Note: the PDK is modified. The flow below ran on ASAP7 with modified .lib files, in which the cells' delays, pin capacitances and power were randomly rescaled. The results are therefore not those of the original ASAP7. The other PDK files (.lef, .gds, wire RC) are unchanged.

File: src/rtl/wb_bus_ctrl_pkg.sv
// Shared definitions for the Wishbone bus controller: FSM states, fault codes,
// default slave address map.
package wb_bus_ctrl_pkg;

    typedef enum logic [1:0] {
        ST_IDLE = 2'd0,
        ST_BUSY = 2'd1,
        ST_RESP = 2'd2
    } state_e;

    localparam logic [1:0] FAULT_NONE     = 2'd0;
    localparam logic [1:0] FAULT_UNMAPPED = 2'd1;
    localparam logic [1:0] FAULT_SLVERR   = 2'd2;
    localparam logic [1:0] FAULT_TIMEOUT  = 2'd3;

    // Default map: slot 0 = ROM, slot 1 = RAM, slot 2 = IO
    localparam logic [63:0] ROM_BASE = 64'h0000_8000_0000_0000;
    localparam logic [63:0] ROM_MASK = 64'hFFFF_FFFF_FFF0_0000;
    localparam logic [63:0] RAM_BASE = 64'h0000_0000_0000_0000;
    localparam logic [63:0] RAM_MASK = 64'hFFFF_FFFF_FFF0_0000;
    localparam logic [63:0] IO_BASE  = 64'h0000_4000_0000_0000;
    localparam logic [63:0] IO_MASK  = 64'hFFFF_FFFF_FFFF_0000;

    // Width of a slave index; at least one bit even for a single slave
    function automatic int unsigned idx_width(input int unsigned n);
        return (n > 1) ? $clog2(n) : 1;
    endfunction

endpackage

File: src/rtl/wb_bus_ctrl_addr_decode.sv
// Combinational address decoder: one-hot hit vector, index of the winning
// slave and a miss flag. Lowest-index matching slave wins.
module wb_addr_decode
    import wb_bus_ctrl_pkg::*;
#(
    parameter int unsigned NSLAVES   = 3,
    parameter int unsigned ADR_WIDTH = 64,
    parameter logic [NSLAVES*ADR_WIDTH-1:0] SLAVE_BASE = {IO_BASE, RAM_BASE, ROM_BASE},
    parameter logic [NSLAVES*ADR_WIDTH-1:0] SLAVE_MASK = {IO_MASK, RAM_MASK, ROM_MASK},
    localparam int unsigned IDX_W = idx_width(NSLAVES)
) (
    input  logic [ADR_WIDTH-1:0] adr_i,
    output logic [NSLAVES-1:0]   hit_o,
    output logic [IDX_W-1:0]     idx_o,
    output logic                 miss_o
);

    logic found;

    // Priority match: the first matching slot claims the address
    always_comb begin
        hit_o = '0;
        idx_o = '0;
        found = 1'b0;
        for (int unsigned i = 0; i < NSLAVES; i++) begin
            if (!found &&
                ((adr_i & SLAVE_MASK[i*ADR_WIDTH +: ADR_WIDTH]) ==
                 SLAVE_BASE[i*ADR_WIDTH +: ADR_WIDTH])) begin
                found    = 1'b1;
                hit_o[i] = 1'b1;
                idx_o    = IDX_W'(i);
            end
        end
        miss_o = !found;
    end

endmodule

File: src/rtl/wb_bus_ctrl.sv
// Single-master Wishbone interconnect: decodes the CPU cycle onto one slave,
// registers the request, returns ack/data or err (unmapped, slave err,
// timeout) and records the last fault.
module wb_bus_ctrl
    import wb_bus_ctrl_pkg::*;
#(
    parameter int unsigned NSLAVES   = 3,
    parameter int unsigned ADR_WIDTH = 64,
    parameter int unsigned DAT_WIDTH = 64,
    parameter logic [NSLAVES*ADR_WIDTH-1:0] SLAVE_BASE = {IO_BASE, RAM_BASE, ROM_BASE},
    parameter logic [NSLAVES*ADR_WIDTH-1:0] SLAVE_MASK = {IO_MASK, RAM_MASK, ROM_MASK},
    parameter int unsigned TIMEOUT   = 16,
    localparam int unsigned SEL_WIDTH = DAT_WIDTH / 8
) (
    input  logic                         clk_i,
    input  logic                         rst_i,
    input  logic                         m_cyc_i,
    input  logic                         m_stb_i,
    input  logic                         m_we_i,
    input  logic [SEL_WIDTH-1:0]         m_sel_i,
    input  logic [ADR_WIDTH-1:0]         m_adr_i,
    input  logic [DAT_WIDTH-1:0]         m_dat_i,
    output logic [DAT_WIDTH-1:0]         m_dat_o,
    output logic                         m_ack_o,
    output logic                         m_err_o,
    output logic [NSLAVES-1:0]           s_cyc_o,
    output logic [NSLAVES-1:0]           s_stb_o,
    output logic                         s_we_o,
    output logic [SEL_WIDTH-1:0]         s_sel_o,
    output logic [ADR_WIDTH-1:0]         s_adr_o,
    output logic [DAT_WIDTH-1:0]         s_dat_o,
    input  logic [NSLAVES*DAT_WIDTH-1:0] s_dat_i,
    input  logic [NSLAVES-1:0]           s_ack_i,
    input  logic [NSLAVES-1:0]           s_err_i,
    output logic                         fault_o,
    output logic [1:0]                   fault_code_o,
    output logic [ADR_WIDTH-1:0]         fault_adr_o
);

    localparam int unsigned IDX_W = idx_width(NSLAVES);
    localparam int unsigned CNT_W = (TIMEOUT > 2) ? $clog2(TIMEOUT) : 1;

    state_e               state_q, state_d;
    logic [CNT_W-1:0]     cnt_q, cnt_d;
    logic [IDX_W-1:0]     idx_q, idx_d;
    logic [NSLAVES-1:0]   s_cyc_q, s_cyc_d;
    logic                 s_we_q, s_we_d;
    logic [SEL_WIDTH-1:0] s_sel_q, s_sel_d;
    logic [ADR_WIDTH-1:0] s_adr_q, s_adr_d;
    logic [DAT_WIDTH-1:0] s_dat_q, s_dat_d;
    logic [DAT_WIDTH-1:0] m_dat_q, m_dat_d;
    logic                 m_ack_q, m_ack_d;
    logic                 m_err_q, m_err_d;
    logic                 fault_q, fault_d;
    logic [1:0]           fault_code_q, fault_code_d;
    logic [ADR_WIDTH-1:0] fault_adr_q, fault_adr_d;

    logic [NSLAVES-1:0]   dec_hit;
    logic [IDX_W-1:0]     dec_idx;
    logic                 dec_miss;

    wb_addr_decode #(
        .NSLAVES    (NSLAVES),
        .ADR_WIDTH  (ADR_WIDTH),
        .SLAVE_BASE (SLAVE_BASE),
        .SLAVE_MASK (SLAVE_MASK)
    ) u_decode (
        .adr_i  (m_adr_i),
        .hit_o  (dec_hit),
        .idx_o  (dec_idx),
        .miss_o (dec_miss)
    );

    // Only the latched slave is observed while a cycle is outstanding
    logic                 sel_ack, sel_err;
    logic [DAT_WIDTH-1:0] sel_dat;
    assign sel_ack = s_ack_i[idx_q];
    assign sel_err = s_err_i[idx_q];
    assign sel_dat = s_dat_i[32'(idx_q) * DAT_WIDTH +: DAT_WIDTH];

    // Next-state and registered-output computation
    always_comb begin
        state_d      = state_q;
        cnt_d        = cnt_q;
        idx_d        = idx_q;
        s_cyc_d      = s_cyc_q;
        s_we_d       = s_we_q;
        s_sel_d      = s_sel_q;
        s_adr_d      = s_adr_q;
        s_dat_d      = s_dat_q;
        m_dat_d      = m_dat_q;
        m_ack_d      = m_ack_q;
        m_err_d      = m_err_q;
        fault_d      = fault_q;
        fault_code_d = fault_code_q;
        fault_adr_d  = fault_adr_q;

        case (state_q)
            ST_IDLE: begin
                if (m_cyc_i && m_stb_i) begin
                    s_we_d  = m_we_i;
                    s_sel_d = m_sel_i;
                    s_adr_d = m_adr_i;
                    s_dat_d = m_dat_i;
                    if (!dec_miss) begin
                        s_cyc_d = dec_hit;
                        idx_d   = dec_idx;
                        cnt_d   = '0;
                        state_d = ST_BUSY;
                    end else begin
                        m_err_d      = 1'b1;
                        fault_d      = 1'b1;
                        fault_code_d = FAULT_UNMAPPED;
                        fault_adr_d  = m_adr_i;
                        state_d      = ST_RESP;
                    end
                end
            end
            ST_BUSY: begin
                if (!m_cyc_i) begin
                    s_cyc_d = '0;
                    state_d = ST_IDLE;
                end else if (sel_ack) begin
                    if (!s_we_q) begin
                        m_dat_d = sel_dat;
                    end
                    m_ack_d = 1'b1;
                    s_cyc_d = '0;
                    state_d = ST_RESP;
                end else if (sel_err) begin
                    m_err_d      = 1'b1;
                    fault_d      = 1'b1;
                    fault_code_d = FAULT_SLVERR;
                    fault_adr_d  = s_adr_q;
                    s_cyc_d      = '0;
                    state_d      = ST_RESP;
                end else if (cnt_q == CNT_W'(TIMEOUT - 1)) begin
                    m_err_d      = 1'b1;
                    fault_d      = 1'b1;
                    fault_code_d = FAULT_TIMEOUT;
                    fault_adr_d  = s_adr_q;
                    s_cyc_d      = '0;
                    state_d      = ST_RESP;
                end else begin
                    cnt_d = cnt_q + CNT_W'(1);
                end
            end
            ST_RESP: begin
                m_ack_d = 1'b0;
                m_err_d = 1'b0;
                fault_d = 1'b0;
                state_d = ST_IDLE;
            end
            default: begin
                state_d = ST_IDLE;
            end
        endcase
    end

    // State register
    always_ff @(posedge clk_i) begin
        if (rst_i) begin
            state_q <= ST_IDLE;
        end else begin
            state_q <= state_d;
        end
    end

    // Datapath, handshake and fault-record registers
    always_ff @(posedge clk_i) begin
        if (rst_i) begin
            cnt_q        <= '0;
            idx_q        <= '0;
            s_cyc_q      <= '0;
            s_we_q       <= 1'b0;
            s_sel_q      <= '0;
            s_adr_q      <= '0;
            s_dat_q      <= '0;
            m_dat_q      <= '0;
            m_ack_q      <= 1'b0;
            m_err_q      <= 1'b0;
            fault_q      <= 1'b0;
            fault_code_q <= FAULT_NONE;
            fault_adr_q  <= '0;
        end else begin
            cnt_q        <= cnt_d;
            idx_q        <= idx_d;
            s_cyc_q      <= s_cyc_d;
            s_we_q       <= s_we_d;
            s_sel_q      <= s_sel_d;
            s_adr_q      <= s_adr_d;
            s_dat_q      <= s_dat_d;
            m_dat_q      <= m_dat_d;
            m_ack_q      <= m_ack_d;
            m_err_q      <= m_err_d;
            fault_q      <= fault_d;
            fault_code_q <= fault_code_d;
            fault_adr_q  <= fault_adr_d;
        end
    end

    assign m_dat_o      = m_dat_q;
    assign m_ack_o      = m_ack_q;
    assign m_err_o      = m_err_q;
    assign s_cyc_o      = s_cyc_q;
    assign s_stb_o      = s_cyc_q;
    assign s_we_o       = s_we_q;
    assign s_sel_o      = s_sel_q;
    assign s_adr_o      = s_adr_q;
    assign s_dat_o      = s_dat_q;
    assign fault_o      = fault_q;
    assign fault_code_o = fault_code_q;
    assign fault_adr_o  = fault_adr_q;

endmodule

File: config.mk
export PLATFORM = asap7
export DESIGN_NAME = wb_bus_ctrl
export DESIGN_NICKNAME = d
export VERILOG_FILES = /design/src/rtl/wb_bus_ctrl_pkg.sv /design/src/rtl/wb_bus_ctrl_addr_decode.sv /design/src/rtl/wb_bus_ctrl.sv
export SDC_FILE = /design/constraint.sdc
export NUM_CORES = 1
export LEC_CHECK = 0
export ABC_AREA = 1
export BC_NLDM_LIB_FILES = /design/modified/asap7sc7p5t_AO_RVT_FF_nldm_211120.lib /design/modified/asap7sc7p5t_INVBUF_RVT_FF_nldm_220122.lib /design/modified/asap7sc7p5t_OA_RVT_FF_nldm_211120.lib /design/modified/asap7sc7p5t_SIMPLE_RVT_FF_nldm_211120.lib /design/modified/asap7sc7p5t_SEQ_RVT_FF_nldm_220123.lib
export BUFFER_PORTS_ARGS = -buffer_cell BUFx4_ASAP7_75t_R
export CAP_MARGIN = 20
export CORE_AREA = 1 1 25.3 25.5
export CORNER = BC
export DETAILED_ROUTE_END_ITERATION = 16
export DIE_AREA = 0 0 26.3 26.5
export PLACE_DENSITY = 0.69
export SYNTH_ARGS = -nofsm -noshare
export SYNTH_HDL_FRONTEND = slang
export SYNTH_SLANG_ARGS = --single-unit
export TNS_END_PERCENT = 30
File: constraint.sdc
# times in ps, capacitances in fF
create_clock -name clk_i -period 355 [get_ports clk_i]
set_input_delay 35.5 -clock clk_i [delete_from_list [all_inputs] [get_ports clk_i]]
set_output_delay 35.5 -clock clk_i [all_outputs]
set_load 10 [all_outputs]
File: asap7_excerpts/config.mk
# Some lines of asap7/config.mk
# The design's config.mk overrides what is set with ?=.
export DONT_USE_CELLS          = *x1p*_ASAP7* *xp*_ASAP7*
export DONT_USE_CELLS          += SDF* ICG*
export MIN_ROUTING_LAYER       ?= M2
export MIN_CLK_ROUTING_LAYER   ?= M4
export MAX_ROUTING_LAYER       ?= M7
File: asap7_excerpts/tech.lef
# Some lines of asap7/lef/asap7_tech_1x_201209.lef
LAYER M1
  TYPE ROUTING ;
  DIRECTION VERTICAL ;
  PITCH 0.036 ;
  WIDTH 0.018 ;
END M1
LAYER M2
  TYPE ROUTING ;
  DIRECTION HORIZONTAL ;
  WIDTH 0.018 ;
  PITCH 0.045 0.036 ;
END M2
LAYER M3
  TYPE ROUTING ;
  DIRECTION VERTICAL ;
  PITCH 0.036 ;
  WIDTH 0.018 ;
END M3
LAYER M4
  TYPE ROUTING ;
  DIRECTION HORIZONTAL ;
  PITCH 0.048 ;
  WIDTH 0.024 ;
END M4
LAYER M5
  TYPE ROUTING ;
  DIRECTION VERTICAL ;
  PITCH 0.048 ;
  WIDTH 0.024 ;
END M5
LAYER M6
  TYPE ROUTING ;
  DIRECTION HORIZONTAL ;
  PITCH 0.064 ;
  WIDTH 0.032 ;
END M6
LAYER M7
  TYPE ROUTING ;
  DIRECTION VERTICAL ;
  PITCH 0.064 ;
  WIDTH 0.032 ;
  TYPE ROUTING ;
  DIRECTION VERTICAL ;
END M7
# Some lines of asap7/lef/asap7sc7p5t_28_R_1x_220121a.lef
SITE asap7sc7p5t
  CLASS CORE ;
  SIZE 0.054 BY 0.270 ;
END asap7sc7p5t
File: asap7_excerpts/setRC.tcl
# Some lines of asap7/setRC.tcl
# Resistance in kohm and capacitance in fF, per um of wire. Final timing uses extracted values instead.
set_layer_rc -layer M2 -resistance 4.62311E-02 -capacitance 1.84542E-01
set_layer_rc -layer M3 -resistance 3.63251E-02 -capacitance 1.53955E-01
set_layer_rc -layer M4 -resistance 2.03083E-02 -capacitance 1.89434E-01
set_layer_rc -layer M5 -resistance 1.93005E-02 -capacitance 1.71593E-01
set_layer_rc -layer M6 -resistance 1.18619E-02 -capacitance 1.76146E-01
set_layer_rc -layer M7 -resistance 1.25311E-02 -capacitance 1.47030E-01
set_wire_rc -signal -resistance 3.23151E-02 -capacitance 1.73323E-01
set_wire_rc -clock -resistance 5.13971E-02 -capacitance 1.44549E-01
File: asap7_excerpts/modified/cells.lib
/* Modified .lib (not the original ASAP7 values) */
/* An excerpt, not the whole library; the values are the modified ones that the flow read. It holds,
   for a selection of cell families, the type with the most instances after synthesis of the first
   run. Some cells of the worst setup path after synthesis of the first run are included. Delay
   tables are given for some arcs of that path, cut to the rows and columns near its slews and
   loads. Of an arc's conditions, only those that set its delay on the path are kept. The other
   tables are samples, cut to their first index points. Units and nominal conditions, the same in
   each file, are given once. Other cells, attributes and tables are omitted. */
/* /design/modified/asap7sc7p5t_AO_RVT_FF_nldm_211120.lib (modified) */
library (asap7sc7p5t_AO_RVT_FF_nldm_211120) {
  delay_model : table_lookup;
  capacitive_load_unit (1,ff);
  leakage_power_unit : "1pW";
  time_unit : "1ps";
  voltage_unit : "1V";
  nom_voltage : 0.77;
  lu_table_template (delay_template_7x7_x1) {
    variable_1 : input_net_transition;
    variable_2 : total_output_net_capacitance;
  }
  cell (AO21x1_ASAP7_75t_R) {
    area : 0.08748;
    leakage_power () {
      value : 90.2166;
    }
    pin (Y) {
      direction : output;
      function : "(A1 * A2) + (B)";
      max_capacitance : 46.08;
    }
    pin (A1) {
      direction : input;
      capacitance : 0.483606;
    }
    pin (A2) {
      direction : input;
      capacitance : 0.494655;
    }
    pin (B) {
      direction : input;
      capacitance : 0.494881;
    }
  }
  cell (AO21x2_ASAP7_75t_R) {
    area : 0.10206;
    pin (Y) {
      direction : output;
      function : "(A1 * A2) + (B)";
      max_capacitance : 92.16;
      timing () {
        related_pin : "A1";
        timing_sense : positive_unate;
        timing_type : combinational;
        cell_fall (delay_template_7x7_x1) {
          index_1 ("5, 10");
          index_2 ("1.44, 2.88, 5.76");
          values ( \
            "26.0217, 29.7325, 35.8512", \
            "28.1127, 31.8178, 37.9682" \
          );
        }
      }
    }
    pin (A1) {
      direction : input;
      capacitance : 0.483315;
    }
    pin (A2) {
      direction : input;
      capacitance : 0.495735;
    }
    pin (B) {
      direction : input;
      capacitance : 0.495933;
    }
  }
}
/* /design/modified/asap7sc7p5t_INVBUF_RVT_FF_nldm_220122.lib (modified) */
library (asap7sc7p5t_INVBUF_RVT_FF_nldm_211120) {
  lu_table_template (delay_template_7x7_x1) {
    variable_1 : input_net_transition;
    variable_2 : total_output_net_capacitance;
  }
  cell (BUFx2_ASAP7_75t_R) {
    area : 0.0729;
    leakage_power () {
      value : 106.114;
    }
    pin (Y) {
      direction : output;
      function : "A";
      max_capacitance : 92.16;
    }
    pin (A) {
      direction : input;
      capacitance : 0.41547;
    }
  }
  cell (BUFx3_ASAP7_75t_R) {
    area : 0.08748;
    pin (Y) {
      direction : output;
      function : "A";
      max_capacitance : 92.16;
      timing () {
        related_pin : "A";
        timing_sense : positive_unate;
        timing_type : combinational;
        cell_fall (delay_template_7x7_x1) {
          index_1 ("5, 10, 20");
          index_2 ("1.44, 2.88");
          values ( \
            "16.6802, 18.8864", \
            "18.8912, 21.0991", \
            "23.1167, 25.3194" \
          );
        }
      }
    }
    pin (A) {
      direction : input;
      capacitance : 0.499329;
    }
  }
  cell (INVx1_ASAP7_75t_R) {
    area : 0.04374;
    leakage_power () {
      value : 43.7057;
    }
    pin (Y) {
      direction : output;
      function : "!A";
      max_capacitance : 46.08;
    }
    pin (A) {
      direction : input;
      capacitance : 0.464927;
    }
  }
  cell (INVx2_ASAP7_75t_R) {
    area : 0.05832;
    pin (Y) {
      direction : output;
      function : "!A";
      max_capacitance : 92.16;
      timing () {
        related_pin : "A";
        timing_sense : negative_unate;
        timing_type : combinational;
        cell_rise (delay_template_7x7_x1) {
          index_1 ("20, 40");
          index_2 ("2.88, 5.76");
          values ( \
            "12.8397, 18.0563", \
            "17.0443, 24.1225" \
          );
        }
      }
    }
    pin (A) {
      direction : input;
      capacitance : 0.897906;
    }
  }
}
/* /design/modified/asap7sc7p5t_OA_RVT_FF_nldm_211120.lib (modified) */
library (asap7sc7p5t_OA_RVT_FF_nldm_211120) {
  lu_table_template (delay_template_7x7_x1) {
    variable_1 : input_net_transition;
    variable_2 : total_output_net_capacitance;
  }
  power_lut_template (power_template_7x7_x1) {
    variable_1 : input_transition_time;
    variable_2 : total_output_net_capacitance;
  }
  cell (OA211x2_ASAP7_75t_R) {
    area : 0.11664;
    pin (Y) {
      direction : output;
      function : "(A1 * B * C) + (A2 * B * C)";
      max_capacitance : 92.16;
      timing () {
        related_pin : "B";
        timing_sense : positive_unate;
        timing_type : combinational;
        when : "(A1 * !A2 * C)";
        cell_rise (delay_template_7x7_x1) {
          index_1 ("10, 20, 40");
          index_2 ("1.44, 2.88, 5.76");
          values ( \
            "27.9363, 31.7571, 38.1129", \
            "30.7759, 34.5974, 40.9479", \
            "35.2191, 39.0731, 45.5074" \
          );
        }
      }
    }
    pin (A1) {
      direction : input;
      capacitance : 0.384228;
    }
    pin (A2) {
      direction : input;
      capacitance : 0.404997;
    }
    pin (B) {
      direction : input;
      capacitance : 0.310282;
    }
    pin (C) {
      direction : input;
      capacitance : 0.317555;
    }
  }
  cell (OA21x2_ASAP7_75t_R) {
    area : 0.10206;
    leakage_power () {
      value : 139.704;
    }
    pin (Y) {
      direction : output;
      function : "(A1 * B) + (A2 * B)";
      max_capacitance : 92.16;
      internal_power () {
        related_pin : "B";
        when : "(!A1 * A2)";
        rise_power (power_template_7x7_x1) {
          index_1 ("5, 10");
          index_2 ("1.44, 2.88");
          values ( \
            "0.207834, 0.217452", \
            "0.202186, 0.211166" \
          );
        }
      }
    }
    pin (A1) {
      direction : input;
      capacitance : 0.439033;
    }
    pin (A2) {
      direction : input;
      capacitance : 0.460428;
    }
    pin (B) {
      direction : input;
      capacitance : 0.451788;
    }
  }
}
/* /design/modified/asap7sc7p5t_SIMPLE_RVT_FF_nldm_211120.lib (modified) */
library (asap7sc7p5t_SIMPLE_RVT_FF_nldm_250407) {
  lu_table_template (delay_template_7x7) {
    variable_1 : input_net_transition;
    variable_2 : total_output_net_capacitance;
  }
  power_lut_template (power_template_7x7) {
    variable_1 : input_transition_time;
    variable_2 : total_output_net_capacitance;
  }
  cell (AND2x2_ASAP7_75t_R) {
    area : 0.08748;
    cell_leakage_power : 91.3895;
    leakage_power () {
      value : 91.3895;
    }
    pin (Y) {
      direction : output;
      function : "(A * B)";
      max_capacitance : 92.16;
      timing () {
        related_pin : "A";
        timing_sense : positive_unate;
        timing_type : combinational;
        cell_rise (delay_template_7x7) {
          index_1 ("5, 10, 20");
          index_2 ("1.44, 2.88");
          values ( \
            "15.8326, 18.5436", \
            "16.8894, 19.5978", \
            "18.7754, 21.4982" \
          );
        }
      }
    }
    pin (A) {
      direction : input;
      capacitance : 0.390214;
    }
    pin (B) {
      direction : input;
      capacitance : 0.398138;
    }
  }
  cell (NAND2x1_ASAP7_75t_R) {
    area : 0.08748;
    cell_leakage_power : 123.409;
    leakage_power () {
      value : 123.409;
    }
    pin (Y) {
      direction : output;
      function : "(!A) + (!B)";
      max_capacitance : 46.08;
      timing () {
        related_pin : "B";
        timing_sense : negative_unate;
        timing_type : combinational;
        cell_rise (delay_template_7x7) {
          index_1 ("10, 20");
          index_2 ("0.72, 1.44, 2.88");
          values ( \
            "8.2721, 10.5114, 14.7236", \
            "10.649, 13.6104, 18.3007" \
          );
        }
      }
      internal_power () {
        related_pin : "B";
        rise_power (power_template_7x7) {
          index_1 ("5, 10, 20");
          index_2 ("0.72, 1.44, 2.88");
          values ( \
            "0.217553, 0.237856, 0.256433", \
            "0.198421, 0.216036, 0.236525", \
            "0.191658, 0.202196, 0.216333" \
          );
        }
      }
    }
    pin (A) {
      direction : input;
      capacitance : 1.02503;
    }
    pin (B) {
      direction : input;
      capacitance : 1.02652;
    }
  }
  cell (NOR2x1_ASAP7_75t_R) {
    area : 0.08748;
    cell_leakage_power : 45.4142;
    leakage_power () {
      value : 45.4142;
    }
    pin (Y) {
      direction : output;
      function : "(!A * !B)";
      max_capacitance : 46.08;
      timing () {
        related_pin : "A";
        timing_sense : negative_unate;
        timing_type : combinational;
        cell_rise (delay_template_7x7) {
          index_1 ("5, 10");
          index_2 ("0.72, 1.44, 2.88");
          values ( \
            "9.19834, 11.7593, 16.7682", \
            "10.8506, 13.4933, 18.5272" \
          );
        }
      }
    }
    pin (A) {
      direction : input;
      capacitance : 0.762608;
    }
    pin (B) {
      direction : input;
      capacitance : 0.772933;
    }
  }
  cell (OR2x2_ASAP7_75t_R) {
    area : 0.08748;
    cell_leakage_power : 209.326;
    leakage_power () {
      value : 209.326;
    }
    pin (Y) {
      direction : output;
      function : "(A) + (B)";
      max_capacitance : 92.16;
      timing () {
        related_pin : "B";
        timing_sense : positive_unate;
        timing_type : combinational;
        cell_fall (delay_template_7x7) {
          index_1 ("10, 20, 40");
          index_2 ("1.44, 2.88");
          values ( \
            "23.739, 27.0242", \
            "27.7982, 31.065", \
            "33.9768, 37.3627" \
          );
        }
      }
    }
    pin (A) {
      direction : input;
      capacitance : 0.378919;
    }
    pin (B) {
      direction : input;
      capacitance : 0.377548;
    }
  }
}
/* /design/modified/asap7sc7p5t_SEQ_RVT_FF_nldm_220123.lib (modified) */
library (asap7sc7p5t_SEQ_RVT_FF_nldm_220123) {
  lu_table_template (delay_template_7x7) {
    variable_1 : input_net_transition;
    variable_2 : total_output_net_capacitance;
  }
  power_lut_template (passive_power_template_7x1) {
    variable_1 : input_transition_time;
  }
  cell (DFFHQNx1_ASAP7_75t_R) {
    area : 0.2916;
    leakage_power () {
      value : 251.666;
    }
    pin (QN) {
      direction : output;
      function : "IQN";
      max_capacitance : 46.08;
      timing () {
        related_pin : "CLK";
        timing_sense : non_unate;
        timing_type : rising_edge;
        cell_fall (delay_template_7x7) {
          index_1 ("5, 10");
          index_2 ("2.88, 5.76, 11.52");
          values ( \
            "54.0352, 65.5532, 84.764", \
            "56.0235, 67.5402, 86.732" \
          );
        }
      }
    }
    pin (CLK) {
      direction : input;
      capacitance : 0.422828;
      internal_power () {
        when : "(!D * !QN)";
        fall_power (passive_power_template_7x1) {
          index_1 ("5, 10");
          values ( \
            "1.06571, 1.05711" \
          );
        }
      }
    }
    pin (D) {
      direction : input;
      capacitance : 0.503293;
    }
    ff (IQN,IQNN) {
      clocked_on : "CLK";
      next_state : "!D";
    }
  }
}
# results with the modified .lib
Yosys cells after proc, flatten, opt, wreduce, memory -nomap -nowiden
Index checks and enable logic that the tools add are counted.
Cells by class
  mux-type cells: 56
  shift-type cells: 1
  reductions and logical operators: 19
  bitwise gates (word level): 1
  equal/unequal tests: 15
  $lt $le $gt $ge: 1
  $add $sub $neg: 1
Operator list (count)
  64-bit two-way mux: 6
  192-bit by 9-bit indexed part select with 64-bit output: 1
  64-bit one-hot mux with 2 select lines: 1
  64-bit zero test: 1
  48-bit by 31-bit == test with 1-bit output (second input constant): 1
  44-bit by 28-bit == test with 1-bit output (second input constant): 1
  2-bit two-way mux: 13
  4-bit two-way mux: 6
  3-bit two-way mux: 6
  1-bit two-way mux: 16
  2-bit inequality test (second input constant): 7
  6-bit AND reduction: 2
  2-bit one-hot mux with 2 select lines: 2
  4-bit one-hot mux with 2 select lines: 1
  4-bit AND reduction: 2
  7-bit AND reduction: 1
  3-bit one-hot mux with 2 select lines: 1
  3-bit AND reduction: 2
  5-bit inequality test (second input constant): 1
  4-bit by 1-bit adder with 4-bit output (second input constant): 1
  1-bit binary-select mux with 2-bit select: 2
  4-bit == test (second input constant): 1
  2-bit AND reduction: 2
  2-bit nonzero test: 2
  12 further kinds: 15
Storage, ports and cells
  output and inout port bits: 276
  input port bits: 339
  register bits after elaboration: 280

Longest topological paths before layout
Gate-level depths: netlist of the first run.
  word-level depth: 11
  gate-level depth with buffers: 13
  depth with buffers taken out: 12

By module
From an unflattened synthesis of the first run, not the netlist that was laid out.
Unflattened totals
  cell total of the unflattened synthesis: 2057
  area total of the unflattened synthesis: 238.966 um^2
By module, submodules not included
  wb_bus_ctrl: seq. area each 81.648 um^2, cells an instance 1991, area each 233.382 um^2, instances 1
  wb_addr_decode: seq. area each 0.000 um^2, cells an instance 66, area each 5.584 um^2, instances 1

Worst setup path after synthesis of the first run
OpenSTA, ideal clock, no wires.
  path type: register -> register
  start: register idx_q[0]
  end: register m_dat_q[57] (netlist: m_dat_o[57])
  setup time: 19.5 ps
  buffers on the path: 4
  required time: 335.5 ps
  arrival time: 270.7 ps
  period minus slack after synthesis: 290.3 ps
  path slack: 64.7 ps
  stages on the path, launching flop included: 13
  cell sequence: DFFHQNx1 > INVx2 > NAND2x1 > AO21x2 > NAND2x2 > NAND2x1 > OR2x2 > BUFx3 > BUFx6f > BUFx4f > NAND2x1 > OA211x2 > BUFx3
On the way
  word-level cells in the longest chain between the ends: 3
RTL lines
  start, declared: RTL line wb_bus_ctrl.sv:45  | logic [IDX_W-1:0] idx_q, idx_d;
  start signal, assigned: RTL line wb_bus_ctrl.sv:187  | idx_q <= idx_d;
  branches (longest 3 deep; another with 192-bit by 9-bit indexed part select with 64-bit output)
  end signal, assigned: RTL line wb_bus_ctrl.sv:193  | m_dat_q <= m_dat_d;
  end, declared: RTL line wb_bus_ctrl.sv:51  | logic [DAT_WIDTH-1:0] m_dat_q, m_dat_d;
Several ways; the timed one is not identified. The select of a mux whose other input is x is not followed.
A chain may end at the register's enable or synchronous reset.

Worst setup path in the final report of the first run
  start: register state_q[0]
  end: register fault_adr_q[62] (netlist: fault_adr_o[62])
On the way
  word-level cells in the longest chain between the ends: 3
RTL lines
  start, declared: RTL line wb_bus_ctrl.sv:43  | state_e state_q, state_d;
  start signal, assigned: RTL line wb_bus_ctrl.sv:165  | state_q <= state_d;
  2-bit by 1-bit == test with 1-bit output / 2-bit zero test (equally long branches): RTL line wb_bus_ctrl.sv:98  | case (state_q)
  3-bit inequality test (no source line) (tied with other cells)
  6-bit AND reduction (no source line)
  end signal, assigned: RTL line wb_bus_ctrl.sv:198  | fault_adr_q <= fault_adr_d;
  end, declared: RTL line wb_bus_ctrl.sv:56  | logic [ADR_WIDTH-1:0] fault_adr_q, fault_adr_d;
Parallel ways exist; a longest one is shown, timed or not.

Cells and area after synthesis of the first run, for the excerpt's cell types
Cells by type
  INVx1: count 293, area 12.816 um^2
  DFFHQNx1: count 280, area 81.648 um^2
  OA21x2: count 279, area 28.475 um^2
  NAND2x1: count 148, area 12.947 um^2
  AND2x2: count 141, area 12.335 um^2
  AO21x1: count 134, area 11.722 um^2
  BUFx2: count 107, area 7.800 um^2
  NOR2x1: count 97, area 8.486 um^2
  OA211x2: count 64, area 7.465 um^2
  BUFx3: count 59, area 5.161 um^2
  OR2x2: count 4, area 0.350 um^2
  INVx2: count 2, area 0.117 um^2
  AO21x2: count 1, area 0.102 um^2
  types not in the excerpt (20): count 303, area 43.682 um^2
  total: count 1912, area 233.105 um^2

Cell delays on the worst setup path before layout of the first run
OpenSTA, ideal clock, no wires.
Start of the path
  path type: register -> register
  launch clock arrival: 0.0 ps
Arc by arc
  DFFHQNx1: pins CLK->QN, edges rise->fall, input transition 0.0 ps, load 3.18 fF, arc delay 53.2 ps, output arrival 53.2 ps
  INVx2: pins A->Y, edges fall->rise, input transition 34.0 ps, load 4.19 fF, arc delay 18.7 ps, output arrival 72.0 ps
  NAND2x1: pins B->Y, edges rise->fall, input transition 23.1 ps, load 0.48 fF, arc delay 7.3 ps, output arrival 79.3 ps
  AO21x2: pins A1->Y, edges fall->fall, input transition 9.3 ps, load 3.46 fF, arc delay 32.8 ps, output arrival 112.1 ps
  NAND2x2: pins B->Y, edges fall->rise, input transition 19.4 ps, load 1.87 fF, arc delay 11.5 ps, output arrival 123.6 ps
  NAND2x1: pins B->Y, edges rise->fall, input transition 12.7 ps, load 1.23 fF, arc delay 8.5 ps, output arrival 132.0 ps
  OR2x2: pins B->Y, edges fall->fall, input transition 10.7 ps, load 0.50 fF, arc delay 21.9 ps, output arrival 153.9 ps
  BUFx3: pins A->Y, edges fall->fall, input transition 9.4 ps, load 1.74 fF, arc delay 19.1 ps, output arrival 173.0 ps
  BUFx6f: pins A->Y, edges fall->fall, input transition 8.7 ps, load 7.23 fF, arc delay 20.9 ps, output arrival 193.9 ps
  BUFx4f: pins A->Y, edges fall->fall, input transition 13.1 ps, load 7.70 fF, arc delay 25.9 ps, output arrival 219.8 ps
  NAND2x1: pins B->Y, edges fall->rise, input transition 17.8 ps, load 0.31 fF, arc delay 8.5 ps, output arrival 228.3 ps
  OA211x2: pins B->Y, edges rise->rise, input transition 11.9 ps, load 0.50 fF, arc delay 26.0 ps, output arrival 254.3 ps
  BUFx3: pins A->Y, edges rise->rise, input transition 9.9 ps, load 0.50 fF, arc delay 16.5 ps, output arrival 270.7 ps
End of the path
  arrival time: 270.7 ps
  required time: 335.5 ps
  path slack: 64.7 ps

# results with the modified .lib
==> parameters.txt, run 1 <==
Parameter                              Value

Outcome
  Run status ... finished, final reports clean

Min path
  Worst hold path class ... in -> reg
  Hold path start ... m_sel_i[2]
  Worst hold path cell count ... 4
  Endpoint with the worst hold slack ... s_sel_o[2]$_SDFFE_PP0P_

Timing
  Final Worst Setup Slack ... 11.1 ps
  Slew Limit Headroom ... a little over a quarter
  Fin crit share ... a little over nine tenths
  Slew @ Worst Pin ... 233 ps
  Worst-case clock skew ... 6.68 ps
  Number of slew-limit violations in the final report ... 0
  Number of setup violations in the final report ... 0
  Final min period ... between 300 and 400 ps
  Maximum frequency from static timing analysis ... around 2.9 GHz
  Setup repair after global routing missed its margin ... no
  Final hold violation count ... 0
  Sum of negative setup slack ... 0 ps

Place
  Total half-perimeter wirelength after legalization and detailed placement ... 4890 um
  Placed cell count ... 2538
  Setup slack at placement ... around 40 ps
  Final Wtd Congestion ... 0.576
  Number of I/O port buffers ... ~610

Global routing
  Wire length of the first global-routing pass ... around 9900 um
  Via count of the first global-routing pass ... 18.5k
  Combined global-route utilization of all metal layers ... between 10 and 15%
  Largest net degree at the start of global routing ... ~120
  Residual overflow from global routing ... 0

Floorplan
  Die X-Extent ... 26.3 um
  Floorplan die area ... around 700 um^2
  Number of top-level pins ... ~620
  Chip height ... 26.5 um
  Effective utilization at floorplan ... 39.6%
  Total core area ... 589 um^2
  Row Count ... 90

Routing
  Total routed wirelength ... roughly 6600 um
  Routed len/inst ... 2.28 um
  Iter 0 DRT Violations ... 296
  Routed Antenna Nets ... 0
  Count of unresolved DRC violations after routing ... 0
  Vias ... 19.0k
  DR pass1 iterations ... 4
  Via density per instance ... around 6.6

Logic synthesis
  Most frequent cells after synthesis ... INVx1_ASAP7_75t_R (293), DFFHQNx1_ASAP7_75t_R (280), OA21x2_ASAP7_75t_R (279), NAND2x1_ASAP7_75t_R (148), AND2x2_ASAP7_75t_R (141)
  Cell taking the most area after synthesis ... DFFHQNx1_ASAP7_75t_R
  Number of register bits inferred by synthesis ... 280
  Syn_area_per_cell ... 0.122 um^2
  Number of warnings reported in the yosys synthesis log ... 1
  Synth top area cells ... DFFHQNx1_ASAP7_75t_R (35%), OA21x2_ASAP7_75t_R (12%), NAND2x1_ASAP7_75t_R (5.6%), INVx1_ASAP7_75t_R (5.5%), NOR2x2_ASAP7_75t_R (5.4%)
  Number of distinct library cells after synthesis ... 33
  Most frequent cell after synthesis ... INVx1_ASAP7_75t_R
  Synthesized net count ... 2251
  Gate count of the mapped netlist ... 1912
  Area share of the largest cell type after synthesis ... 35.0%
  Post-synth top flop ... DFFHQNx1_ASAP7_75t_R
  Share of synthesized flip-flops with an asynchronous set or reset ... 0%
  Register area share after synthesis ... 35.0%
  Synthesized area ... 233 um^2

Setup path
  Worst reg-to-reg path cell count ... 7
  Setup CP Type ... reg -> reg
  Reg2reg setup slack ... 11 ps
  Worst-path maximum fanout ... 64
  Cells traversed along the worst timing path ... AND2x2 > AND2x2 > NOR2x2 > BUFx6f > OAI21x1 > NAND2x1 > NOR2x2
  Cell family with most CP delay ... simple AND/OR/NAND/NOR gates
  Capturing element type of the critical path ... flop
  Data required time at the worst endpoint ... 430 ps
  Largest stage delay, worst path ... 63 ps
  Reg-to-reg critical path endpoint ... fault_adr_o[62]$_SDFFE_PP0P_
  Endpoint arrival time on the critical path ... about 420 ps
  Slowest cell on the critical path ... DFFHQNx1_ASAP7_75t_R
  Launch point of the worst reg-to-reg path ... state_q[0]$_SDFFE_PP0P_
  Buffer and inverter count on the worst path ... 1
  Kind of start point of the critical path ... flop

Power
  Overall Power ... around 4000 uW
  Pwr per Cell Area ... ~13000 nW/um^2
  Largest voltage drop on the vdd net ... 4.65 mV
  Standby leakage power ... around 0.27 uW

Layout
  # nets final ... 3018
  Fillers ... 2887
  Ratio of cells with drive above 1 in the final layout ... 58.8%
  Count of antenna diodes in the layout ... 0
  Post-route insts no fill ... 2873
  Area growth syn-to-layout ... 34.6%

CTS
  TritonCTS Buffers ... 20
  Number of levels the H-tree was split into ... 1
  Hold_buf cts ... 285
  CTS Root Cell ... BUFx8_ASAP7_75t_R
  # Post-CTS Setup Buffers ... 0
  Clock insertion delay at the later pin of the skew report ... roughly 91 ps
  Clock Sink Count ... 280
  Resized cells post-CTS ... 0
  Buffer levels on the longest clock path ... 3
  Clock transition at the registers of the reported paths ... 15 ps
  Clock tree from TritonCTS ... built

Flow run
  Count of max-cap constraint violations ... 0
==> tightest hold or removal path, stage by stage <==
cell	delay, ps
BUFx2_ASAP7_75t_R	15
BUFx4_ASAP7_75t_R	24
OA21x2_ASAP7_75t_R	22
OA21x2_ASAP7_75t_R	15
==> power breakdown <==
part           total, uW  internal [uW]  switching, uW
Clock               1100            700            404
Sequential          1870           1850           21.6
Combinational        978            532            446
==> through the flow <==
stage	hold slack, ps	util, %	cell area [um^2]
after floorplan	29.3	-	233
after detailed placement	57.1	48.2	284
after global placement	57.0	48.2	284
after CTS	0.0269	53.1	313
final	4.56	53.2	314
after global routing	0.0140	53.2	314
==> flip-flops by register name (all words and copies together) (netlist names) <==
| register | cells |
|---|---|
| cnt_q | 4 |
| fault_adr_o | 64 |
| s_adr_o | 64 |
| s_cyc_o | 3 |
| m_ack_o | 1 |
| fault_code_o | 2 |
| s_dat_o | 64 |
| m_dat_o | 64 |
| state_q | 2 |
| s_sel_o | 8 |
| idx_q | 2 |
| s_we_o | 1 |
| fault_o | 1 |
==> worst max-delay path by stage <==
stage / startpoint / end / depth (start not counted)
6_report: state_q[0]$_SDFFE_PP0P_ / fault_adr_o[62]$_SDFFE_PP0P_ / 7
5_1_grt: state_q[0]$_SDFFE_PP0P_ / fault_adr_o[60]$_SDFFE_PP0P_ / 7
4_1_cts: state_q[0]$_SDFFE_PP0P_ / s_dat_o[49]$_SDFFE_PP0P_ / 6
3_5_place_dp: m_adr_i[20] / fault_adr_o[48]$_SDFFE_PP0P_ / 13
3_3_place_gp: state_q[0]$_SDFFE_PP0P_ / s_dat_o[44]$_SDFFE_PP0P_ / 6
2_1_floorplan: idx_q[0]$_SDFFE_PP0P_ / m_dat_o[57]$_SDFFE_PP0P_ / 12
==> cells in the final DEF (no fill, tap or decap), types with 15 or more instances in the layout <==
master                synthesis  routed
OAI21x1_ASAP7_75t_R          80      80
BUFx16f_ASAP7_75t_R          12      17
OA211x2_ASAP7_75t_R          64      64
NOR2x2_ASAP7_75t_R           87      89
OA21x2_ASAP7_75t_R          279     279
INVx1_ASAP7_75t_R           293     290
AO22x1_ASAP7_75t_R           64      64
BUFx2_ASAP7_75t_R           107     299
NAND2x1_ASAP7_75t_R         148     148
AO21x1_ASAP7_75t_R          134     134
BUFx6f_ASAP7_75t_R           13      23
NOR2x1_ASAP7_75t_R           97      95
DFFHQNx1_ASAP7_75t_R        280     280
BUFx3_ASAP7_75t_R            59      15
BUFx4_ASAP7_75t_R             2     618
AND2x2_ASAP7_75t_R          141     141
==> layer usage <==
metal,GRT usage [%],wire length [um],vias up
M7,0,0,-
M2,23.4,2300,9835
M3,21.1,2960,1282
M5,3.69,377,2
M6,0,10,0
M4,6.19,910,357
M1,-,-,7551
==> area by class of cell <==
type / instances / area (um^2) / area share, %
Sequential cell: 280 / 81.6 / 26.0
Multi-Input combinational cell: 1128 / 117 / 37.1
Inverter: 298 / 13.3 / 4.23
Clock buffer: 24 / 6.39 / 2.04
Clock inverter: 12 / 1.52 / 0.483
Timing Repair Buffer: 951 / 89.1 / 28.4
Tap cell: 180 / 5.25 / 1.67
==> logic make-up (layout without fill, tap and decap cells) <==
kind of cell	count (synthesis)	in the layout	synth area share, %
AO/OA/AOI/OAI	628	628	28.4
flip-flops	280	280	35.0
AND/OR/NAND/NOR	500	500	21.5
buffers and inverters	504	1285	15.1
(Power assumes the default switching activity.)
==> run 2: changes to the inputs <==
ABC_AREA = unset   (was 1)
CORE_AREA = 1 1 24.6 24.8   (was 1 1 25.3 25.5)
DIE_AREA = 0 0 25.6 25.8   (was 0 0 26.3 26.5)
TNS_END_PERCENT = 50   (was 30)
# results with the modified .lib
==> parameters.txt, run 2 <==
Parameter                              Value

Logic synthesis
  Fraction of the mapped netlist area in compound gates ... 24.6% (was 28.4%)
  Combinational family with the most area after synthesis ... compound AO/OA/AOI/OAI gates (unchanged)
  Synthesized net count ... 2225 (was 2251)
  Most frequent cells after synthesis ... BUFx2_ASAP7_75t_R (355), INVx1_ASAP7_75t_R (283), DFFHQNx1_ASAP7_75t_R (280), OA211x2_ASAP7_75t_R (203), AO21x1_ASAP7_75t_R (162) (was INVx1_ASAP7_75t_R (293), DFFHQNx1_ASAP7_75t_R (280), OA21x2_ASAP7_75t_R (279), NAND2x1_ASAP7_75t_R (148), AND2x2_ASAP7_75t_R (141))
  Number of register bits inferred by synthesis ... 280 (unchanged)
  Number of warnings reported in the yosys synthesis log ... 1 (unchanged)
  Number of distinct library cells after synthesis ... 35 (was 33)
  Arithmetic-cell share of the synthesized area counting full adders, half adders and majority gates ... 0% (unchanged)
  Xor and xnor fraction of the mapped netlist area ... 0% (unchanged)
  Register area share after synthesis ... 37.2% (was 35.0%)
  Syn_area_per_cell ... 0.116 um^2 (was 0.122 um^2)
  Gate count of the mapped netlist ... 1886 (was 1912)
  Synth top area cells ... DFFHQNx1_ASAP7_75t_R (37%), BUFx2_ASAP7_75t_R (12%), OA211x2_ASAP7_75t_R (11%), AO21x1_ASAP7_75t_R (6.5%), INVx1_ASAP7_75t_R (5.6%) (was DFFHQNx1_ASAP7_75t_R (35%), OA21x2_ASAP7_75t_R (12%), NAND2x1_ASAP7_75t_R (5.6%), INVx1_ASAP7_75t_R (5.5%), NOR2x2_ASAP7_75t_R (5.4%))
  Post-synth top flop ... DFFHQNx1_ASAP7_75t_R (unchanged)
  Synthesized area ... 219 um^2 (was 233 um^2)
  Share of synthesized flip-flops with an asynchronous set or reset ... 0% (unchanged)
  Area share of the largest cell type after synthesis ... 37.2% (was 35.0%)
  Simple logic cell fraction of the synthesized area ... 19.5% (was 21.5%)
  Cell taking the most area after synthesis ... DFFHQNx1_ASAP7_75t_R (unchanged)
  Most frequent cell after synthesis ... BUFx2_ASAP7_75t_R (was INVx1_ASAP7_75t_R)

Global routing
  Via count of the first global-routing pass ... 17.1k (was 18.5k)
  Largest net degree at the start of global routing ... 126 (was 122)
  Wire length of the first global-routing pass ... 9520 um (was 9940 um)
  Combined global-route utilization of all metal layers ... 11.2% (was 11.1%)
  Residual overflow from global routing ... 0 (unchanged)

Routing
  Iter 0 DRT Violations ... 528 (was 296)
  Total routed wirelength ... 6420 um (was 6560 um)
  Via density per instance ... 7.44 (was 6.62)
  Count of unresolved DRC violations after routing ... 0 (unchanged)
  DR pass1 iterations ... 7 (was 4)
  Vias ... 18.4k (was 19.0k)
  Routed len/inst ... 2.60 um (was 2.28 um)
  Total M4 wirelength after detailed routing ... 1060 um (was 910 um)
  M3 wire len ... 2800 um (was 2960 um)
  Routed Antenna Nets ... 0 (unchanged)
  M2 wire length ... 2200 um (was 2300 um)

Power
  Standby leakage power ... 0.262 uW (was 0.268 uW)
  Power dissipated by switching net loads ... 768 uW (was 872 uW)
  Part of the power in registers ... 49.8% (was 47.4%)
  Clock share of power ... 29.2% (was 27.9%)
  Sw frac ... 20.6% (was 22.0%)
  Internal Power ... 2970 uW (was 3080 uW)
  Logic gate share of total power ... 21.0% (was 24.7%)
  Largest voltage drop on the vdd net ... 5.80 mV (was 4.65 mV)
  Pwr per Cell Area ... 13500 nW/um^2 (was 12600 nW/um^2)

Layout
  Area growth syn-to-layout ... 26.5% (was 34.6%)
  Count of antenna diodes in the layout ... 0 (unchanged)
  # nets final ... 2625 (was 3018)
  Final cell utilization of the core ... 50.2% (was 53.2%)
  Finished Cell Area ... 278 um^2 (was 314 um^2)
  Ratio of cells with drive above 1 in the final layout ... 54.7% (was 58.8%)
  Most common cell after layout, fill and taps aside ... BUFx4_ASAP7_75t_R (unchanged)
  Commonest cells after routing, fill and taps aside ... BUFx4_ASAP7_75t_R (614), INVx1_ASAP7_75t_R (282), DFFHQNx1_ASAP7_75t_R (279), OA211x2_ASAP7_75t_R (203), AO21x1_ASAP7_75t_R (162) (was BUFx4_ASAP7_75t_R (618), BUFx2_ASAP7_75t_R (299), INVx1_ASAP7_75t_R (290), DFFHQNx1_ASAP7_75t_R (280), OA21x2_ASAP7_75t_R (279))

CTS
  Clock Sink Count ... 280 (unchanged)
  CTS Root Cell ... BUFx8_ASAP7_75t_R (unchanged)
  TritonCTS Buffers ... 20 (unchanged)
  Buffer levels on the longest clock path ... 3 (unchanged)
  Resized cells post-CTS ... 0 (unchanged)
  Number of levels the H-tree was split into ... 1 (unchanged)
  Clock tree from TritonCTS ... built (unchanged)
  Clock transition at the registers of the reported paths ... 15 ps (about the same)
  Clock insertion delay at the later pin of the skew report ... 89 ps (was 91 ps)
  Hold_buf cts ... 95 (was 285)
  # Post-CTS Setup Buffers ... 0 (unchanged)

Timing
  Final Hold Slack ... 4.41 ps (was 4.56 ps)
  Number of slew-limit violations in the final report ... 0 (unchanged)
  Maximum frequency from static timing analysis ... 2.99 GHz (was 2.91 GHz)
  Worst-case clock skew ... 6.74 ps (was 6.68 ps)
  Fin crit share ... 94.2% (was 96.9%)
  Number of setup violations in the final report ... 0 (unchanged)
  Slew Limit Headroom ... 10.8% (was 27.3%)
  Final hold violation count ... 0 (unchanged)
  Sum of negative setup slack ... 0 ps (unchanged)
  Setup repair after global routing missed its margin ... no (unchanged)
  Final min period ... 334 ps (was 344 ps)
  Slew @ Worst Pin ... 285 ps (was 233 ps)

Place
  Number of I/O port buffers ... 614 (unchanged)
  Post-DP Area ... 262 um^2 (was 284 um^2)
  Total half-perimeter wirelength after legalization and detailed placement ... 4680 um (was 4890 um)
  Final Wtd Congestion ... 0.586 (was 0.576)

Setup path
  Capturing element type of the critical path ... flop (unchanged)
  Largest stage delay, worst path ... 85 ps (was 63 ps)
  Setup CP Type ... reg -> reg (unchanged)
  Worst-path maximum fanout ... 125 (was 64)
  Cells traversed along the worst timing path ... AND2x2 > AND3x2 > BUFx6f > OA211x2 (was AND2x2 > AND2x2 > NOR2x2 > BUFx6f > OAI21x1 > NAND2x1 > NOR2x2)
  Cell family with most CP delay ... compound AO/OA/AOI/OAI gates (was simple AND/OR/NAND/NOR gates)
  Kind of start point of the critical path ... flop (unchanged)
  Buffer and inverter count on the worst path ... 1 (unchanged)
  Slowest cell on the critical path ... OA211x2_ASAP7_75t_R (was DFFHQNx1_ASAP7_75t_R)
  Data required time at the worst endpoint ... 437 ps (was 430 ps)
  Endpoint arrival time on the critical path ... 416 ps (was 419 ps)

Floorplan
  Total core area ... 553 um^2 (was 589 um^2)
  Floorplan die area ... 660 um^2 (was 697 um^2)
  Die X-Extent ... 25.6 um (was 26.3 um)
  Number of top-level pins ... 615 (unchanged)
  Effective utilization at floorplan ... 39.7% (was 39.6%)
  Chip height ... 25.8 um (was 26.5 um)
  Row Count ... 87 (was 90)

Min path
  Worst hold path class ... in -> reg (unchanged)

Outcome
  Run status ... finished, final reports clean (unchanged)

Flow run
  Count of max-cap constraint violations ... 0 (unchanged)
run 2: stage by stage:
| stage | total power [uW] | cells | worst slack [ps] |
|---|---|---|---|
| after floorplan | 2400 | 1886 | 33.5 |
| after global placement | 2670 | 2334 | 8.03 |
| after detailed placement | 2670 | 2334 | 5.56 |
| after CTS | 3750 | 2463 | 37.6 |
| after global routing | 3800 | 2472 | 22.6 |
| final | 3740 | 2472 | 20.6 |
run 2: metal layers:
layer  up-vias  global-route usage, %  share of wire, %
M7           -                      0                 0
M6           0                      0                 0
M5           2                   3.75               5.7
M4         349                   7.02                16
M3        1557                   20.6                44
M2        9494                   24.0                34
M1        6981                      -                 -
run 2: cell type report:
type,instances,area (um^2)
timing repair buffer,750,73.9
fill,2658,275
clock inverter,13,1.34
multi-input combinational,950,96.9
tap,174,5.07
sequential,280,81.7
inverter,284,12.5
clock buffer,21,6.30
run 2: cells by family after synthesis:
logic type,after synthesis
buffers and inverters,656
AO/OA/AOI/OAI,491
AND/OR/NAND/NOR,459
flip-flops,280
run 2: power groups by stage:
| stage | Clock [uW] | Sequential, uW | Combinational, uW |
|---|---|---|---|
| 2_1_floorplan | 0 | 1920 | 486 |
| 3_3_place_gp | 0 | 1920 | 751 |
| 3_5_place_dp | 0 | 1920 | 754 |
| 4_1_cts | 1100 | 1860 | 784 |
| 5_1_grt | 1130 | 1860 | 807 |
| 6_report | 1090 | 1860 | 786 |
run 2: final timing paths:
path,startpoint,to,slack [ps],depth (start not counted)
min,m_sel_i[2],s_sel_o[2]$_SDFFE_PP0P_,4,3
max,state_q[0]$_SDFFE_PP0P_,s_dat_o[15]$_SDFFE_PP0P_,21,4
max reg2reg,state_q[0]$_SDFFE_PP0P_,s_dat_o[15]$_SDFFE_PP0P_,21,4
min reg2reg,fault_code_o[0]$_SDFFE_PP0P_,fault_code_o[0]$_SDFFE_PP0P_,55,1
run 2: tightest hold or removal path, cell delays in order:
cell	delay, ps
BUFx4_ASAP7_75t_R	21
OR2x2_ASAP7_75t_R	21
OA211x2_ASAP7_75t_R	31
